File: src/rtl/sm3_pkg.sv
// Shared SM3 message-path definitions: word geometry, packer state, mask helper.
// Word width follows SM3_INPT_DW_64 from the sm3_cfg.v macro set.
package sm3_pkg;

`ifdef SM3_INPT_DW_64
    localparam int INPT_DW = 64;
`else
    localparam int INPT_DW = 32;
`endif
    localparam int WORD_BYTES = INPT_DW / 8;
    localparam int ACC_W = $clog2(WORD_BYTES);

    typedef enum logic {
        ST_EMPTY = 1'b0,
        ST_FILL  = 1'b1
    } pk_state_t;

    // Ones in the top (cnt+1) lanes, first byte in the MSB lane.
    function automatic logic [WORD_BYTES-1:0] vld_mask(
        input logic [ACC_W-1:0] cnt
    );
        logic [WORD_BYTES-1:0] m;
        m = '0;
        for (int i = 0; i < WORD_BYTES; i++) begin
            if (i <= int'(cnt)) m[WORD_BYTES-1-i] = 1'b1;
        end
        return m;
    endfunction

endpackage

File: src/rtl/sm3_byte_packer.sv
// Packs a byte stream into left-aligned SM3 input words with a
// valid-byte mask, last flag, running byte count and done pulse.
module sm3_byte_packer
    import sm3_pkg::*;
(
    input  logic                  clk,
    input  logic                  rst_n,
    input  logic [7:0]            byte_in_d,
    input  logic                  byte_in_vld,
    input  logic                  byte_in_lst,
    output logic                  byte_in_rdy,
    output logic [INPT_DW-1:0]    msg_inpt_d,
    output logic [WORD_BYTES-1:0] msg_inpt_vld_byte,
    output logic                  msg_inpt_vld,
    output logic                  msg_inpt_lst,
    input  logic                  msg_inpt_rdy,
    output logic [60:0]           msg_byte_cnt,
    output logic                  msg_done
);

    pk_state_t             r_state;
    logic [ACC_W-1:0]      r_acc_cnt;
    logic [INPT_DW-1:0]    r_acc;
    logic [INPT_DW-1:0]    r_d;
    logic [WORD_BYTES-1:0] r_mask;
    logic                  r_vld;
    logic                  r_lst;
    logic [60:0]           r_byte_cnt;

    logic                  w_byte_acc;
    logic                  w_word_xfer;
    logic                  w_complete;
    logic                  w_last_lane;
    logic [ACC_W+2:0]      w_shift;
    logic [INPT_DW-1:0]    w_lane;
    logic [INPT_DW-1:0]    w_base;
    logic [INPT_DW-1:0]    w_merged;

    // Ready depends combinationally on the downstream ready.
    assign byte_in_rdy = !r_vld || msg_inpt_rdy;
    assign w_byte_acc  = byte_in_vld && byte_in_rdy;
    assign w_word_xfer = r_vld && msg_inpt_rdy;
    assign w_last_lane = (r_acc_cnt == ACC_W'(WORD_BYTES - 1));
    assign w_complete  = w_byte_acc && (w_last_lane || byte_in_lst);

    assign w_shift  = {r_acc_cnt, 3'b000};
    assign w_lane   = {byte_in_d, {(INPT_DW-8){1'b0}}} >> w_shift;
    assign w_base   = (r_state == ST_FILL) ? r_acc : '0;
    assign w_merged = w_base | w_lane;

    always_ff @(posedge clk or negedge rst_n) begin
        if (!rst_n) begin
            r_state   <= ST_EMPTY;
            r_acc_cnt <= '0;
            r_acc     <= '0;
        end else if (w_byte_acc) begin
            if (w_complete) begin
                r_state   <= ST_EMPTY;
                r_acc_cnt <= '0;
                r_acc     <= '0;
            end else begin
                r_state   <= ST_FILL;
                r_acc_cnt <= r_acc_cnt + ACC_W'(1);
                r_acc     <= w_merged;
            end
        end
    end

    // A completing byte may reload the register in the same cycle it drains.
    always_ff @(posedge clk or negedge rst_n) begin
        if (!rst_n) begin
            r_d    <= '0;
            r_mask <= '0;
            r_vld  <= 1'b0;
            r_lst  <= 1'b0;
        end else if (w_complete) begin
            r_d    <= w_merged;
            r_mask <= vld_mask(r_acc_cnt);
            r_vld  <= 1'b1;
            r_lst  <= byte_in_lst;
        end else if (w_word_xfer) begin
            r_vld  <= 1'b0;
        end
    end

    always_ff @(posedge clk or negedge rst_n) begin
        if (!rst_n) begin
            r_byte_cnt <= '0;
        end else if (msg_done) begin
            r_byte_cnt <= w_byte_acc ? 61'd1 : 61'd0;
        end else if (w_byte_acc) begin
            r_byte_cnt <= r_byte_cnt + 61'd1;
        end
    end

    assign msg_inpt_d        = r_d;
    assign msg_inpt_vld_byte = r_mask;
    assign msg_inpt_vld      = r_vld;
    assign msg_inpt_lst      = r_lst;
    assign msg_byte_cnt      = r_byte_cnt;
    assign msg_done          = w_word_xfer && r_lst;

endmodule

File: config.mk
export PLATFORM = ihp-sg13g2
export DESIGN_NAME = sm3_byte_packer
export DESIGN_NICKNAME = d
export VERILOG_FILES = /design/src/rtl/sm3_pkg.sv /design/src/rtl/sm3_byte_packer.sv
export SDC_FILE = /design/constraint.sdc
export NUM_CORES = 1
export LEC_CHECK = 0
export ABC_CLOCK_PERIOD_IN_PS = 2000
export BUFFER_PORTS_ARGS = -buffer_cell sg13g2_buf_2
export CAP_MARGIN = 20
export CORE_ASPECT_RATIO = 1.1
export CORE_MARGIN = 25
export CORE_UTILIZATION = 56
export DETAILED_ROUTE_END_ITERATION = 10
export PLACE_DENSITY = 0.78
export SLEW_MARGIN = 20
export SYNTH_ARGS = -nofsm -noshare
export SYNTH_HDL_FRONTEND = slang
export SYNTH_SLANG_ARGS = --single-unit
File: constraint.sdc
create_clock -name clk -period 2 [get_ports clk]
set_clock_uncertainty 0.1 [all_clocks]
set_input_delay 0.1 -clock clk [delete_from_list [all_inputs] [get_ports clk]]
set_output_delay 0.1 -clock clk [all_outputs]
set_load 0.02 [all_outputs]
File: ihp-sg13g2_excerpts/config.mk
# From ihp-sg13g2/config.mk (excerpt)
# A value set with ?= is a default, which the design's own settings replace.
export DONT_USE_CELLS += \
sg13g2_lgcp_1 \
sg13g2_sighold \
sg13g2_slgcp_1 \
sg13g2_dfrbp_2
export IO_PLACER_V ?= Metal2
export IO_PLACER_H ?= Metal3
export MIN_ROUTING_LAYER    ?= Metal2
export MAX_ROUTING_LAYER    ?= Metal5
File: ihp-sg13g2_excerpts/tech.lef
# From ihp-sg13g2/lef/sg13g2_tech.lef (excerpt)
LAYER Metal2
  TYPE ROUTING ;
  DIRECTION VERTICAL ;
  PITCH 0.48 ;
  WIDTH 0.20 ;
END Metal2
LAYER Metal3
  TYPE ROUTING ;
  DIRECTION HORIZONTAL ;
  PITCH 0.42 ;
  WIDTH 0.20 ;
END Metal3
LAYER Metal4
  TYPE ROUTING ;
  DIRECTION VERTICAL ;
  PITCH 0.48 ;
  WIDTH 0.20 ;
END Metal4
LAYER Metal5
  TYPE ROUTING ;
  DIRECTION HORIZONTAL ;
  PITCH 0.42 ;
  WIDTH 0.20 ;
END Metal5
# From ihp-sg13g2/lef/sg13g2_stdcell.lef (excerpt)
SITE CoreSite
  CLASS CORE ;
  SIZE 0.48 BY 3.78 ;
END CoreSite
File: ihp-sg13g2_excerpts/setRC.tcl
# From ihp-sg13g2/setRC.tcl (excerpt)
# kohm/um and pF/um, for estimates until the routed wires are extracted.
set_layer_rc -layer Metal2 -resistance 2.53519E-03 -capacitance 1.69121E-04
set_layer_rc -layer Metal3 -resistance 1.54329E-03 -capacitance 1.82832E-04
set_layer_rc -layer Metal4 -resistance 6.31424E-04 -capacitance 1.66454E-04
set_layer_rc -layer Metal5 -resistance 6.84051E-04 -capacitance 8.57431E-05
set_wire_rc -signal -resistance 2.07259E-03 -capacitance 1.73072E-04
set_wire_rc -clock -resistance 2.48603E-03 -capacitance 1.44812E-04
File: ihp-sg13g2_excerpts/cells.lib
/* Excerpt of the cell library that the flow read, with its values unchanged. It holds, for a
   selection of cell families, the type with the most instances after synthesis (run 1). It also
   covers part of the worst setup path after synthesis (run 1). Some of that path's arcs have their
   delay table, with only the index points near the path's slews and loads. Where several tables fit
   an arc's edges, the slowest sets its delay; tables that set no delay on this path are left out.
   Other cells, attributes and tables are omitted. */
/* ihp-sg13g2/lib/sg13g2_stdcell_typ_1p20V_25C.lib */
library (sg13g2_stdcell_typ_1p20V_25C) {
  delay_model : table_lookup;
  capacitive_load_unit (1,pf);
  leakage_power_unit : "1pW";
  time_unit : "1ns";
  voltage_unit : "1V";
  nom_temperature : 25;
  nom_voltage : 1.2;
  operating_conditions (sg13g2_stdcell_typ_1p20V_25C) {
    process : 1;
    temperature : 25;
    voltage : 1.2;
  }
  lu_table_template (TIMING_DELAY_7x7ds1) {
    variable_1 : input_net_transition;
    variable_2 : total_output_net_capacitance;
  }
  cell (sg13g2_a22oi_1) {
    area : 10.8486;
    cell_leakage_power : 138.865;
    pin (Y) {
      direction : "output";
      function : "!((A1*A2)+(B1*B2))";
      max_capacitance : 0.3;
    }
    pin (A1) {
      direction : "input";
      capacitance : 0.00310361;
      rise_capacitance : 0.00308057;
      fall_capacitance : 0.00312665;
    }
    pin (A2) {
      direction : "input";
      capacitance : 0.00309569;
      rise_capacitance : 0.00314706;
      fall_capacitance : 0.00304433;
    }
    pin (B1) {
      direction : "input";
      capacitance : 0.00303787;
      rise_capacitance : 0.00317505;
      fall_capacitance : 0.0029007;
    }
    pin (B2) {
      direction : "input";
      capacitance : 0.00301539;
      rise_capacitance : 0.00307879;
      fall_capacitance : 0.002952;
    }
  }
  cell (sg13g2_dfrbpq_1) {
    area : 48.9888;
    cell_leakage_power : 510.516;
    pin (Q) {
      direction : "output";
      function : "IQ";
      max_capacitance : 0.3;
      timing () {
        related_pin : "CLK";
        timing_sense : non_unate;
        timing_type : rising_edge;
        cell_rise (TIMING_DELAY_7x7ds1) {
          index_1 ("0.0186, 0.0966");
          index_2 ("0.001, 0.0234, 0.039");
          values ( \
            "0.156312, 0.221556, 0.264872", \
            "0.193883, 0.259702, 0.303134" \
          );
        }
      }
    }
    pin (CLK) {
      direction : "input";
      capacitance : 0.00276968;
      rise_capacitance : 0.00296935;
      fall_capacitance : 0.00253673;
    }
    pin (D) {
      direction : "input";
      capacitance : 0.00141962;
      rise_capacitance : 0.00140953;
      fall_capacitance : 0.00142972;
    }
    pin (RESET_B) {
      direction : "input";
      capacitance : 0.00508666;
      rise_capacitance : 0.00509659;
      fall_capacitance : 0.00507838;
    }
    ff (IQ,IQN) {
      clear : "RESET_B'";
      clocked_on : "CLK";
      next_state : "D";
    }
  }
  cell (sg13g2_mux2_1) {
    area : 18.144;
    pin (X) {
      direction : "output";
      function : "(!S*A0)+(S*A1)";
      max_capacitance : 0.3;
      timing () {
        related_pin : "S";
        timing_sense : negative_unate;
        timing_type : combinational;
        when : "(A0 * !A1)";
        cell_fall (TIMING_DELAY_7x7ds1) {
          index_1 ("0.0966, 0.174, 0.3294");
          index_2 ("0.001, 0.0234");
          values ( \
            "0.171992, 0.237997", \
            "0.193266, 0.259153", \
            "0.223782, 0.289763" \
          );
        }
      }
    }
    pin (A0) {
      direction : "input";
      capacitance : 0.00278055;
      rise_capacitance : 0.00282301;
      fall_capacitance : 0.00273808;
    }
    pin (A1) {
      direction : "input";
      capacitance : 0.00288461;
      rise_capacitance : 0.0029269;
      fall_capacitance : 0.00284232;
    }
    pin (S) {
      direction : "input";
      capacitance : 0.00505031;
      rise_capacitance : 0.00509659;
      fall_capacitance : 0.00500403;
    }
  }
  cell (sg13g2_nand2_1) {
    area : 7.2576;
    cell_leakage_power : 81.2456;
    pin (Y) {
      direction : "output";
      function : "!(A*B)";
      max_capacitance : 0.3;
    }
    pin (A) {
      direction : "input";
      capacitance : 0.00288593;
      rise_capacitance : 0.00292764;
      fall_capacitance : 0.00284422;
    }
    pin (B) {
      direction : "input";
      capacitance : 0.00297812;
      rise_capacitance : 0.00309603;
      fall_capacitance : 0.0028602;
    }
  }
  cell (sg13g2_nand4_1) {
    area : 10.8864;
    pin (Y) {
      direction : "output";
      function : "!(A*B*C*D)";
      max_capacitance : 0.3;
      timing () {
        related_pin : "A";
        timing_sense : negative_unate;
        timing_type : combinational;
        cell_fall (TIMING_DELAY_7x7ds1) {
          index_1 ("0.0186, 0.0966");
          index_2 ("0.001, 0.0234");
          values ( \
            "0.0571422, 0.23621", \
            "0.0832838, 0.269501" \
          );
        }
      }
    }
    pin (A) {
      direction : "input";
      capacitance : 0.00287103;
      rise_capacitance : 0.00290247;
      fall_capacitance : 0.00283958;
    }
    pin (B) {
      direction : "input";
      capacitance : 0.00301034;
      rise_capacitance : 0.00310698;
      fall_capacitance : 0.00291369;
    }
    pin (C) {
      direction : "input";
      capacitance : 0.00302907;
      rise_capacitance : 0.00313842;
      fall_capacitance : 0.00291972;
    }
    pin (D) {
      direction : "input";
      capacitance : 0.00299934;
      rise_capacitance : 0.00312127;
      fall_capacitance : 0.00287742;
    }
  }
  cell (sg13g2_nor4_1) {
    area : 10.8864;
    pin (Y) {
      direction : "output";
      function : "!(A+B+C+D)";
      max_capacitance : 0.3;
      timing () {
        related_pin : "D";
        timing_sense : negative_unate;
        timing_type : combinational;
        cell_rise (TIMING_DELAY_7x7ds1) {
          index_1 ("0.0186, 0.0966");
          index_2 ("0.001, 0.0234");
          values ( \
            "0.0712824, 0.340684", \
            "0.0957404, 0.36616" \
          );
        }
      }
    }
    pin (A) {
      direction : "input";
      capacitance : 0.00298675;
      rise_capacitance : 0.0029524;
      fall_capacitance : 0.00302109;
    }
    pin (B) {
      direction : "input";
      capacitance : 0.003003;
      rise_capacitance : 0.00299387;
      fall_capacitance : 0.00301212;
    }
    pin (C) {
      direction : "input";
      capacitance : 0.00297233;
      rise_capacitance : 0.00298617;
      fall_capacitance : 0.00295848;
    }
    pin (D) {
      direction : "input";
      capacitance : 0.00283259;
      rise_capacitance : 0.00292446;
      fall_capacitance : 0.00274073;
    }
  }
  cell (sg13g2_o21ai_1) {
    area : 9.072;
    cell_leakage_power : 126.64;
    pin (Y) {
      direction : "output";
      function : "!((A1+A2)*B1)";
      max_capacitance : 0.3;
    }
    pin (A1) {
      direction : "input";
      capacitance : 0.00337155;
      rise_capacitance : 0.00346418;
      fall_capacitance : 0.00327892;
    }
    pin (A2) {
      direction : "input";
      capacitance : 0.0033406;
      rise_capacitance : 0.00352754;
      fall_capacitance : 0.00315366;
    }
    pin (B1) {
      direction : "input";
      capacitance : 0.00320963;
      rise_capacitance : 0.00329962;
      fall_capacitance : 0.00311964;
    }
  }
}
==> Word-level counts from Yosys, hierarchy flattened <==
Index checks and enable logic that the tools add are counted.
{ "totals": {"word_cells": 37, "output_inout_bits": 101, "reg_bits": 134} }
{ "classes": {"n_bitwise": 1, "n_mux": 12, "n_addsub": 2, "shift": 1, "n_lt_le_gt_ge": 3, "eq_ne": 1, "n_reduce_logical": 9} }
{ "ops": {"columns": ["operator", "n"], "rows": [
  ["61-bit two-way mux", 2],
  ["32-bit two-way mux", 2],
  ["61-bit by 1-bit adder with 61-bit output (second input constant)", 1],
  ["32-bit bitwise OR", 1],
  ["32-bit by 5-bit >> shifter with 32-bit output", 1],
  ["1-bit two-way mux", 7],
  ["2-bit <= comparator (first input constant)", 2],
  ["1-bit logical AND", 4],
  ["2-bit nonzero test", 2],
  ["2-bit by 1-bit adder with 2-bit output (second input constant)", 1],
  ["2-bit equality test (second input constant)", 1],
  ["1-bit by 2-bit <= comparator with 1-bit output (first input constant)", 1],
  ["1-bit logical OR", 2],
  ["2-bit two-way mux", 1],
  ["1-bit zero test", 1]
]} }

==> Longest topological paths before layout <==
Gate-level depths: netlist (run 1).
{ "depth": {"word_depth": 5, "mapped_depth": 8} }

==> Least setup slack after synthesis (run 1) <==
No wires, ideal clock.
{ "synth_timing": {"kind": "reg2reg", "start": "register r_byte_cnt[10] (netlist: msg_byte_cnt[10])", "end": "register r_byte_cnt[51] (netlist: msg_byte_cnt[51])", "arrival_ns": 1.354, "path_stages_with_launch": 8, "slack_ns": 0.424, "setup_time_ns": 0.122, "path_cell_list": "dfrbpq_1 > buf_4 > nand4_1 > nor4_2 > nand3_1 > buf_4 > nor4_1 > mux2_1"} }
{ "synth_via": {"elab_chain_cells": 3} }
{ "synth_lines": {"columns": ["item", "line", "source"], "rows": [
  ["from (decl)", "sm3_byte_packer.sv:28", "logic [60:0] r_byte_cnt;"],
  ["from (signal assigned)", "sm3_byte_packer.sv:90", "r_byte_cnt <= w_byte_acc ? 61'd1 : 61'd0;"],
  ["from (signal assigned)", "sm3_byte_packer.sv:92", "r_byte_cnt <= r_byte_cnt + 61'd1;"],
  ["61-bit by 1-bit adder with 61-bit output", "sm3_byte_packer.sv:92", null],
  ["61-bit two-way mux", "sm3_byte_packer.sv:91", "end else if (w_byte_acc) begin"],
  ["61-bit two-way mux", "sm3_byte_packer.sv:89", "end else if (msg_done) begin"]
]} }
Every way passes these cells. The select of a mux whose other input is x is not followed.
A chain may end at the register's enable or synchronous reset.

==> Worst setup path in the final report (run 1) <==
{ "layout_timing": {"start": "register r_byte_cnt[37] (netlist: msg_byte_cnt[37])", "end": "register r_byte_cnt[59] (netlist: msg_byte_cnt[59])"} }
The elaborated chain is that of the path after synthesis.

==> The excerpt's cells in the synthesized netlist (run 1) <==
{ "synth_cell_usage": {"columns": ["lib_cell", "n", "area_um2"], "rows": [
  ["dfrbpq_1", 134, 6564.5],
  ["nand2_1", 64, 464.5],
  ["a22oi_1", 59, 640.1],
  ["o21ai_1", 55, 499.0],
  ["nand4_1", 24, 261.3],
  ["mux2_1", 20, 362.9],
  ["nor4_1", 6, 65.3],
  ["types not in the excerpt (20)", 297, 2669.0],
  ["all cells", 659, 11526.5]
]} }

==> Slew, load and delay along the worst setup path after synthesis (run 1) <==
No wires, ideal clock.
{ "synth_launch": {"kind": "reg2reg", "launch_clk_at_ns": 0.0000} }
{ "synth_path_arcs": {"columns": ["lib_cell", "pins", "edge_in_out", "input_slew_ns", "fanout", "load_cap_pF", "cell_delay_ns", "t_out_ns"], "rows": [
  ["dfrbpq_1", "CLK->Q", "rise->rise", 0.0000, 2, 0.0239, 0.2137, 0.2137],
  ["buf_4", "A->X", "rise->rise", 0.1050, 6, 0.0203, 0.1318, 0.3456],
  ["nand4_1", "A->Y", "rise->fall", 0.0408, 3, 0.0118, 0.1520, 0.4975],
  ["nor4_2", "B->Y", "fall->rise", 0.1722, 7, 0.0217, 0.2750, 0.7726],
  ["nand3_1", "C->Y", "rise->fall", 0.2466, 2, 0.0061, 0.1475, 0.9201],
  ["buf_4", "A->X", "fall->fall", 0.0937, 10, 0.0295, 0.1185, 1.0386],
  ["nor4_1", "D->Y", "fall->rise", 0.0392, 1, 0.0051, 0.1271, 1.1657],
  ["mux2_1", "S->X", "rise->fall", 0.1505, 1, 0.0014, 0.1881, 1.3538]
]} }
{ "synth_path_end": {"arrival_ns": 1.3538, "t_required_ns": 1.7782, "slack_ns": 0.4244} }

==> flow_summary.json, run 1 <==
{
  "status": "finished with violations",
  "violations": "fanout limit",
  "crit_path_max_incr_delay_ns": 0.39,
  "finalMaxSlewViolations": 0,
  "coreArea_sq_mm": 0.0201,
  "reg2reg_from": "msg_byte_cnt[37]",
  "cp_slowest_cell": "nand4_1",
  "most-common-layout-cells": "dfrbpq_1, buf_2, buf_1, nand2_1, a22oi_1",
  "finalSetupViolations": 0,
  "critPathLaunch": "msg_byte_cnt[37]",
  "metal4_wirelength_microns": 1110,
  "placedCellCount": 791,
  "clockBufferDepth": 3,
  "grt_pass1_wl_microns": 38200,
  "max_freq_mhz": 570,
  "critPathTopFamily": "simple AND/OR/NAND/NOR gates",
  "peakVddDrop_v": 0.00698,
  "post-place-ws_ns": 0.265,
  "crit_top_cell": "nand4_1",
  "r2r_setup_slack_ns": 0.25,
  "vias_per_cell": 6.52,
  "synth_warnings": 1,
  "clk_pin_slew_ns": 0.02,
  "ctsHtreeMaxLevel": 5,
  "syn_avg_cell_area_sq_um": 17.5,
  "antenna_found_initial": 0,
  "cp.required_ns": 2.15,
  "critPathMaxFanout": 7,
  "drtIter0Drc": 454,
  "cts_setup_buffers": 0,
  "postRouteAntennaNets": 0,
  "metal3_length_microns": 9910,
  "grt_pass1_vias": 5463,
  "drive_above_1_share_pct": 20.0,
  "relSlewSlack_pct": 84.7,
  "post-route-drc-count": 0,
  "dp_hpwl_microns": 18200,
  "routed_wl_microns": 24600,
  "p_per_area_mw_per_mm2": 561,
  "hold_violations": 0,
  "fillers": 887,
  "cts_resized": 0,
  "final_common_cell": "dfrbpq_1",
  "setup_tns_ns": 0,
  "root_buffer": "buf_8",
  "io_pins": 114,
  "period_minus_slack_ns": 1.75,
  "first_pass_iters": 5,
  "synth_fp_nets": 672,
  "hold_class": "register to register",
  "multiInputGateArea_sq_mm": 0.00431,
  "ys_seq_elements": 134,
  "gp_congestion": 0.525,
  "synth_area_sq_mm": 0.0115,
  "worstHoldStart": "r_acc[1]",
  "crit_buf_inv": 0,
  "numCtsBuffers": 49,
  "cts_tree": "done",
  "regArea_sq_mm": 0.00656,
  "maxCapViolations": 0,
  "cts.sinks": 134,
  "rsz0062_at_grt": "no",
  "crit_type": "register to register",
  "fp-row-count": 39,
  "grt_start_max_net_pins": 17,
  "worstSetupStartpointType": "register",
  "design_area_sq_mm": 0.0144,
  "layout_setup_ws_ns": 0.246,
  "wire_per_inst_microns": 28.7,
  "wl_metal2_microns": 13600,
  "dieArea_sq_mm": 0.0375,
  "synthToLayoutAreaGrowth_pct": 25.1,
  "placed_cell_area_sq_mm": 0.0127,
  "clk_latency_ns": 0.37,
  "cts_hold_buf": 12,
  "finalNetCount": 867,
  "critPathArrivalTime_ns": 1.90,
  "die-height_microns": 200,
  "antenna_cells": 0,
  "grt_usage_pct": 8.92,
  "worstSetupEndpointType": "register",
  "post-route-period-util_pct": 87.7,
  "die_width_microns": 187,
  "synthCells": 659,
  "via_count": 5591,
  "start_util_pct": 57.4,
  "yosysUniqueCellTypes": 27,
  "leakagePower_nw": 465,
  "drv_fanout": 1,
  "ys_seq_area_share_pct": 57.0,
  "nWellTaps": 0,
  "worst_slew_pin_slew_ns": 0.384,
  "fin_cells": 858,
  "grt_remaining_overflow": 0,
  "fin_util_pct": 71.7,
  "portBuffers": 113,
  "crit_chain": "nand4_1, nor4_1, nand4_1, nor3_1, mux2_1"
}
-- final cells by class --
type	count	share of cell area, %
inverter	43	1.62
sequential	134	45.5
clock inverter	6	0.227
timing repair buffer	198	12.3
multi-input combinational	428	29.9
clock buffer	49	10.4
-- cell usage after synthesis (all sizes together) --
cell    number  area [sq um]
and2        18           163
o21ai       55           499
dfrbpq     134          6560
nand4       24           261
or2          1          9.07
nand2b       4          36.3
nor4         9           131
nand2       64           464
mux2        20           363
a22oi       59           640
nor3        17           154
nor2b       16           145
or3         16           203
a21oi       17           154
xor2        18           261
a21o         2          25.4
or4          1          14.5
and3         7          88.9
nor2        54           392
nand3       13           118
and4         8           116
xnor2        5          72.6
inv         43           234
buf         54           415
-- flip-flops by register name, indices dropped and copies added (netlist names) --
name	flops
msg_inpt_d	32
msg_byte_cnt	61
msg_inpt_vld	1
r_acc_cnt	2
msg_inpt_vld_byte	4
r_acc	32
r_state	1
msg_inpt_lst	1
-- stage by stage --
| stage | hold slack [ns] | total power [mW] |
|---|---|---|
| 6_report | 0.173 | 8.09 |
| 5_1_grt | 0.186 | 8.32 |
| 2_1_floorplan | 0.0970 | 4.42 |
| 3_3_place_gp | 0.165 | 4.71 |
| 3_5_place_dp | 0.166 | 4.75 |
| 4_1_cts | 0.175 | 8.10 |
-- report_power, final --
group | total [mW] | switching, mW | internal, mW
Clock | 3.34 | 0.969 | 2.38
Combinational | 0.684 | 0.450 | 0.234
Sequential | 4.06 | 0.113 | 3.95
-- metal layers --
layer	up-vias	global-route usage, %	share of wire, %
Metal1	2787	-	-
Metal2	2594	24.4	55
Metal3	210	12.2	40
Metal4	0	0.410	4.5
Metal5	-	0	0
-- worst register-to-register path, stage by stage (launching register included) --
cell      delay (ns)
dfrbpq_1        0.23
nand4_1         0.21
nor4_1          0.26
nand4_1         0.39
nor3_1          0.25
mux2_1          0.21
-- path summary, 6_finish.rpt --
path | depth (start not counted) | end
setup / recovery | 5 | msg_byte_cnt[59]
hold reg to reg | 1 | r_acc[1]
min in group asynchronous | 2 | r_acc[31]
setup reg to reg | 5 | msg_byte_cnt[59]
max in group asynchronous | 5 | msg_byte_cnt[47]
hold / removal | 1 | r_acc[1]
-- cell families after synthesis --
kind of cell	synth area share, %
compound gates	11.4
xor+xnor	2.90
buf+inv	5.64
flops	57.0
mux	3.15
simple gates	19.9
(Power assumes the default switching activity.)
==> run 2, diff against run 1 <==
==> constraint.sdc (replaced) <==
create_clock -name clk -period 2 [get_ports clk]
set_clock_uncertainty 0.1 [all_clocks]
set_input_delay 0.2 -clock clk [delete_from_list [all_inputs] [get_ports clk]]
set_output_delay 0.2 -clock clk [all_outputs]
set_load 0.02 [all_outputs]
==> run 2 against run 1 <==
The flow still finishes with violations (fanout limit); sequential share of layout area is 0.086 points higher; clock power barely moved; setup slack gained 0.021 ns; non-clock buffer count rose by 1; die area is the same; first-iteration DRC count is 11% higher; register-to-register slack gained 0.02 ns; core utilization decreased by 0.14 points; final area shrank 0.19%; combinational power is essentially flat; clock-buffer cell count stayed put; via count shrank 0.32%; critical path type unchanged.
==> flow_summary.json, run 2 (synthesis results as in run 1) <==
{
  "antenna_found_initial": 0,
  "critPathLaunch": "msg_byte_cnt[17]",
  "grtUsagemetal3_pct": 12.6,
  "root_buffer": "buf_8",
  "use_metal4_pct": 0.0844,
  "dp_hpwl_microns": 18600,
  "clk_pin_slew_ns": 0.03,
  "postRouteAntennaNets": 0,
  "gp_congestion": 0.526,
  "post-route-period-util_pct": 86.7,
  "drive_above_1_share_pct": 19.3,
  "die_width_microns": 187,
  "rsz0062_at_grt": "no",
  "numCtsBuffers": 49,
  "synthToLayoutAreaGrowth_pct": 24.8,
  "post-route-drc-count": 0,
  "grt_remaining_overflow": 0,
  "grt_start_max_net_pins": 17,
  "grt-busiest-layer": "Metal2",
  "reg2reg_from": "msg_byte_cnt[17]",
  "cp.required_ns": 2.14,
  "max_freq_mhz": 577,
  "regArea_sq_mm": 0.00656,
  "period_minus_slack_ns": 1.73,
  "crit_type": "register to register",
  "io_pins": 114,
  "use_metal2_pct": 24.8,
  "wire_per_inst_microns": 29.1,
  "dieArea_sq_mm": 0.0375,
  "first_pass_iters": 5,
  "multiInputGateArea_sq_mm": 0.00431,
  "via_count": 5573,
  "ctsHtreeMaxLevel": 5,
  "layout_setup_ws_ns": 0.267,
  "r2r_end": "msg_byte_cnt[58]",
  "grt_pass1_wl_microns": 38600,
  "finalPower_mw": 8.08,
  "cts_tree": "done",
  "status": "finished with violations",
  "p_per_area_mw_per_mm2": 562,
  "coreArea_sq_mm": 0.0201,
  "critPathMaxFanout": 8,
  "grt_pass1_vias": 5548,
  "most-common-layout-cells": "dfrbpq_1, buf_2, buf_1, nand2_1, a22oi_1",
  "routed_wl_microns": 25000,
  "r2r_setup_slack_ns": 0.27,
  "violations": "fanout limit",
  "critPathCapture": "msg_byte_cnt[58]",
  "fin_cells": 859,
  "fillers": 847,
  "peakVddDrop_v": 0.00656,
  "cts.sinks": 134,
  "hold_class": "input pin to register",
  "finalSetupViolations": 0,
  "final_common_cell": "dfrbpq_1",
  "r2r_cells": 6,
  "worstSetupEndpointType": "register",
  "critPathArrivalTime_ns": 1.88,
  "placedCellCount": 794,
  "drv_fanout": 1,
  "post-place-ws_ns": 0.271,
  "cts_setup_buffers": 0,
  "setup_tns_ns": 0,
  "drtIter0Drc": 506,
  "clockBufferDepth": 3,
  "relSlewSlack_pct": 84.2,
  "grt_usage_pct": 9.03,
  "vias_per_cell": 6.49,
  "largest_reg_flops": 61,
  "worst_slew_pin_slew_ns": 0.396,
  "finalNetCount": 868,
  "fp-row-count": 39,
  "holdWs_ns": 0.0122,
  "maxCapViolations": 0,
  "finalMaxSlewViolations": 0,
  "portBuffers": 113,
  "clk_latency_ns": 0.36,
  "leakagePower_nw": 472,
  "antenna_cells": 0,
  "start_util_pct": 57.4,
  "worstSetupStartpointType": "register",
  "hold_violations": 0,
  "nWellTaps": 0,
  "die-height_microns": 200
}
==> run 2: changes by cell type in the layout (fill, tap and decap cells not counted), sizes merged <==
cell / previous run / this run
dlygate4sd3: 12 / 10
buf: 235 / 238
==> run 2: stage by stage <==
step | instance area [sq um] | utilization (%)
after floorplan | 11500 | -
after global placement | 12700 | 63.2
after detailed placement | 12700 | 63.2
after global routing | 14400 | 71.6
after CTS | 14400 | 71.6
final | 14400 | 71.6
==> run 2: per-layer routing <==
metal | wire length [microns] | up-vias
Metal5 | 0 | -
Metal4 | 858 | 0
Metal3 | 10200 | 153
Metal2 | 13900 | 2632
Metal1 | - | 2788
==> run 2: worst max-delay path: stages, from the launching register on <==
cell      delay [ns]
dfrbpq_1        0.22
nand4_1         0.22
nor4_2          0.20
nand3_1         0.31
buf_1           0.21
nor3_1          0.16
mux2_1          0.19
==> run 2: where the power goes <==
| group | internal (mW) | total, mW | switching (mW) |
|---|---|---|---|
| combinational | 0.232 | 0.682 | 0.451 |
| sequential | 3.95 | 4.06 | 0.114 |
| clock | 2.37 | 3.33 | 0.960 |
| total | 6.56 | 8.08 | 1.52 |
==> run 2: how the worst min path moves through the flow <==
stage | cells past startpoint | from | slack (ns) | endpoint
2_1_floorplan | 1 | r_acc[0] | 0.16 | r_acc[0]
3_3_place_gp | 1 | r_acc[6] | 0.16 | r_acc[6]
3_5_place_dp | 1 | r_acc[5] | 0.17 | r_acc[5]
4_1_cts | 3 | msg_inpt_rdy | 0.0003 | msg_inpt_vld
5_1_grt | 3 | msg_inpt_rdy | 0.01 | msg_inpt_vld
6_report | 3 | msg_inpt_rdy | 0.01 | msg_inpt_vld
==> run 2: repair_timing <==
action,in CTS,in global routing
hold endpoints to repair,20,0
resized for setup,0,0
hold buffers,10,0
==> run 2: cell type report <==
| type | instances | share of cell area [%] |
|---|---|---|
| Sequential cell | 134 | 45.6 |
| Multi-Input combinational cell | 428 | 30.0 |
| Timing Repair Buffer | 199 | 12.1 |
| Clock buffer | 49 | 10.5 |
| Inverter | 43 | 1.63 |
| Clock inverter | 6 | 0.227 |
==> run 3, diff against run 2 <==
--- a/config.mk
+++ b/config.mk
@@ -12,7 +12,7 @@
 export CORE_MARGIN = 25
 export CORE_UTILIZATION = 56
 export DETAILED_ROUTE_END_ITERATION = 10
-export PLACE_DENSITY = 0.78
+export PLACE_DENSITY = 0.82
 export SLEW_MARGIN = 20
 export SYNTH_ARGS = -nofsm -noshare
 export SYNTH_HDL_FRONTEND = slang
==> run 3 against run 2 <==
Die area unchanged; total power down 0.12%; fmax shrank 0.76%; setup slack worse by 0.013 ns; the run still ends with fanout limit unresolved; critical endpoint unchanged.
==> flow_summary.json, run 3 (synthesis results as in run 1) <==
{
  "worstSetupStartpointType": "register",
  "placedCellCount": 791,
  "maxCapViolations": 0,
  "design_area_sq_mm": 0.0144,
  "crit_type": "register to register",
  "clk_latency_ns": 0.36,
  "fp-row-count": 39,
  "rsz0062_at_grt": "no",
  "final_common_cell": "dfrbpq_1",
  "antenna_cells": 0,
  "crit_top_cell": "and4_1",
  "grt_pass1_wl_microns": 38500,
  "cts_resized": 0,
  "wl_metal2_microns": 13700,
  "fin_util_pct": 71.5,
  "drive_above_1_share_pct": 20.0,
  "post-route-drc-count": 0,
  "drtIter0Drc": 486,
  "grt_remaining_overflow": 0,
  "holdWs_ns": 0.0136,
  "clk_pin_slew_ns": 0.02,
  "finalNetCount": 866,
  "most-common-layout-cells": "dfrbpq_1, buf_2, buf_1, nand2_1, a22oi_1",
  "critPathArrivalTime_ns": 1.88,
  "cp_slowest_cell": "nand4_1",
  "post-place-ws_ns": 0.252,
  "nWellTaps": 0,
  "via_count": 5612,
  "dp_hpwl_microns": 18400,
  "grt_usage_pct": 9.00,
  "worst_slew_pin_slew_ns": 0.450,
  "drv_fanout": 1,
  "die-height_microns": 200,
  "status": "finished with violations",
  "violations": "fanout limit",
  "finalMaxSlewViolations": 0,
  "wire_per_inst_microns": 28.9,
  "cts.sinks": 134,
  "coreArea_sq_mm": 0.0201,
  "routed_wl_microns": 24800,
  "gp_congestion": 0.495,
  "p_per_area_mw_per_mm2": 561,
  "grt_pass1_vias": 5570,
  "setup_tns_ns": 0,
  "crit_path_max_incr_delay_ns": 0.38,
  "numCtsBuffers": 49,
  "finalPower_mw": 8.07,
  "die_width_microns": 187,
  "cts_tree": "done",
  "hold_class": "input pin to register",
  "fin_cells": 857,
  "post-route-period-util_pct": 87.3,
  "leakagePower_nw": 477,
  "placed_cell_area_sq_mm": 0.0127,
  "critPathTopFamily": "simple AND/OR/NAND/NOR gates",
  "clockBufferDepth": 3,
  "critPathMaxFanout": 7,
  "max_freq_mhz": 573,
  "metal4_wirelength_microns": 978,
  "largest_reg_flops": 61,
  "grt_start_max_net_pins": 17,
  "antenna_found_initial": 0,
  "peakVddDrop_v": 0.0161,
  "worstSetupEndpointType": "register",
  "crit_buf_inv": 0,
  "ctsHtreeMaxLevel": 5,
  "cp.required_ns": 2.14,
  "layout_setup_ws_ns": 0.253,
  "relSlewSlack_pct": 82.1,
  "vias_per_cell": 6.55,
  "io_pins": 114,
  "fillers": 828,
  "portBuffers": 113,
  "period_minus_slack_ns": 1.75,
  "hold_violations": 0,
  "synthToLayoutAreaGrowth_pct": 24.7,
  "metal3_length_microns": 10100,
  "finalSetupViolations": 0,
  "crit_chain": "and4_1, and4_1, nand4_1, nor3_1, mux2_1",
  "start_util_pct": 57.4,
  "dieArea_sq_mm": 0.0375,
  "root_buffer": "buf_8",
  "postRouteAntennaNets": 0,
  "first_pass_iters": 4
}
==> run 3: worst paths after layout <==
path / startpoint / endpoint / slack, ns / depth (start not counted)
hold reg to reg: r_acc[5] / r_acc[5] / 0.18 / 1
setup reg to reg: msg_byte_cnt[31] / msg_byte_cnt[58] / 0.25 / 5
max in group asynchronous: rst_n / msg_byte_cnt[12] / 1.19 / 4
min in group asynchronous: rst_n / r_acc[4] / 0.11 / 2
hold / removal: byte_in_lst / r_state / 0.01 / 3
setup / recovery: msg_byte_cnt[31] / msg_byte_cnt[58] / 0.25 / 5
==> run 3: routing by layer <==
metal / GRT usage, % / vias up / share of wire, %
Metal5: 0 / - / 0
Metal1: - / 2785 / -
Metal3: 12.9 / 171 / 41
Metal2: 24.1 / 2656 / 55
Metal4: 0.265 / 0 / 3.9
==> run 3: report_power, final <==
| part | switching [mW] | total [mW] | internal [mW] |
|---|---|---|---|
| logic | 0.447 | 0.678 | 0.231 |
| registers | 0.102 | 4.05 | 3.95 |
| clock network | 0.966 | 3.34 | 2.37 |
| total | 1.52 | 8.07 | 6.56 |
==> run 3: layout make-up <==
| class | count | area, sq um | share of cell area (%) |
|---|---|---|---|
| multi-input combinational | 428 | 4310 | 30.0 |
| clock buffer | 49 | 1500 | 10.5 |
| timing repair buffer | 197 | 1730 | 12.0 |
| clock inverter | 6 | 32.7 | 0.227 |
| inverter | 43 | 234 | 1.63 |
| sequential | 134 | 6560 | 45.7 |
==> run 3: worst reg2reg max path, stage by stage, from the launching register on <==
cell	delay (ns)
dfrbpq_1	0.23
and4_1	0.23
and4_1	0.28
nand4_1	0.38
nor3_1	0.21
mux2_1	0.19
==> run 3: timing repair <==
item,4_1_cts,5_1_grt
endpoints found under the setup margin,0,1
hold buffers,9,0
hold endpoints to repair,18,0
setup buffers,0,2
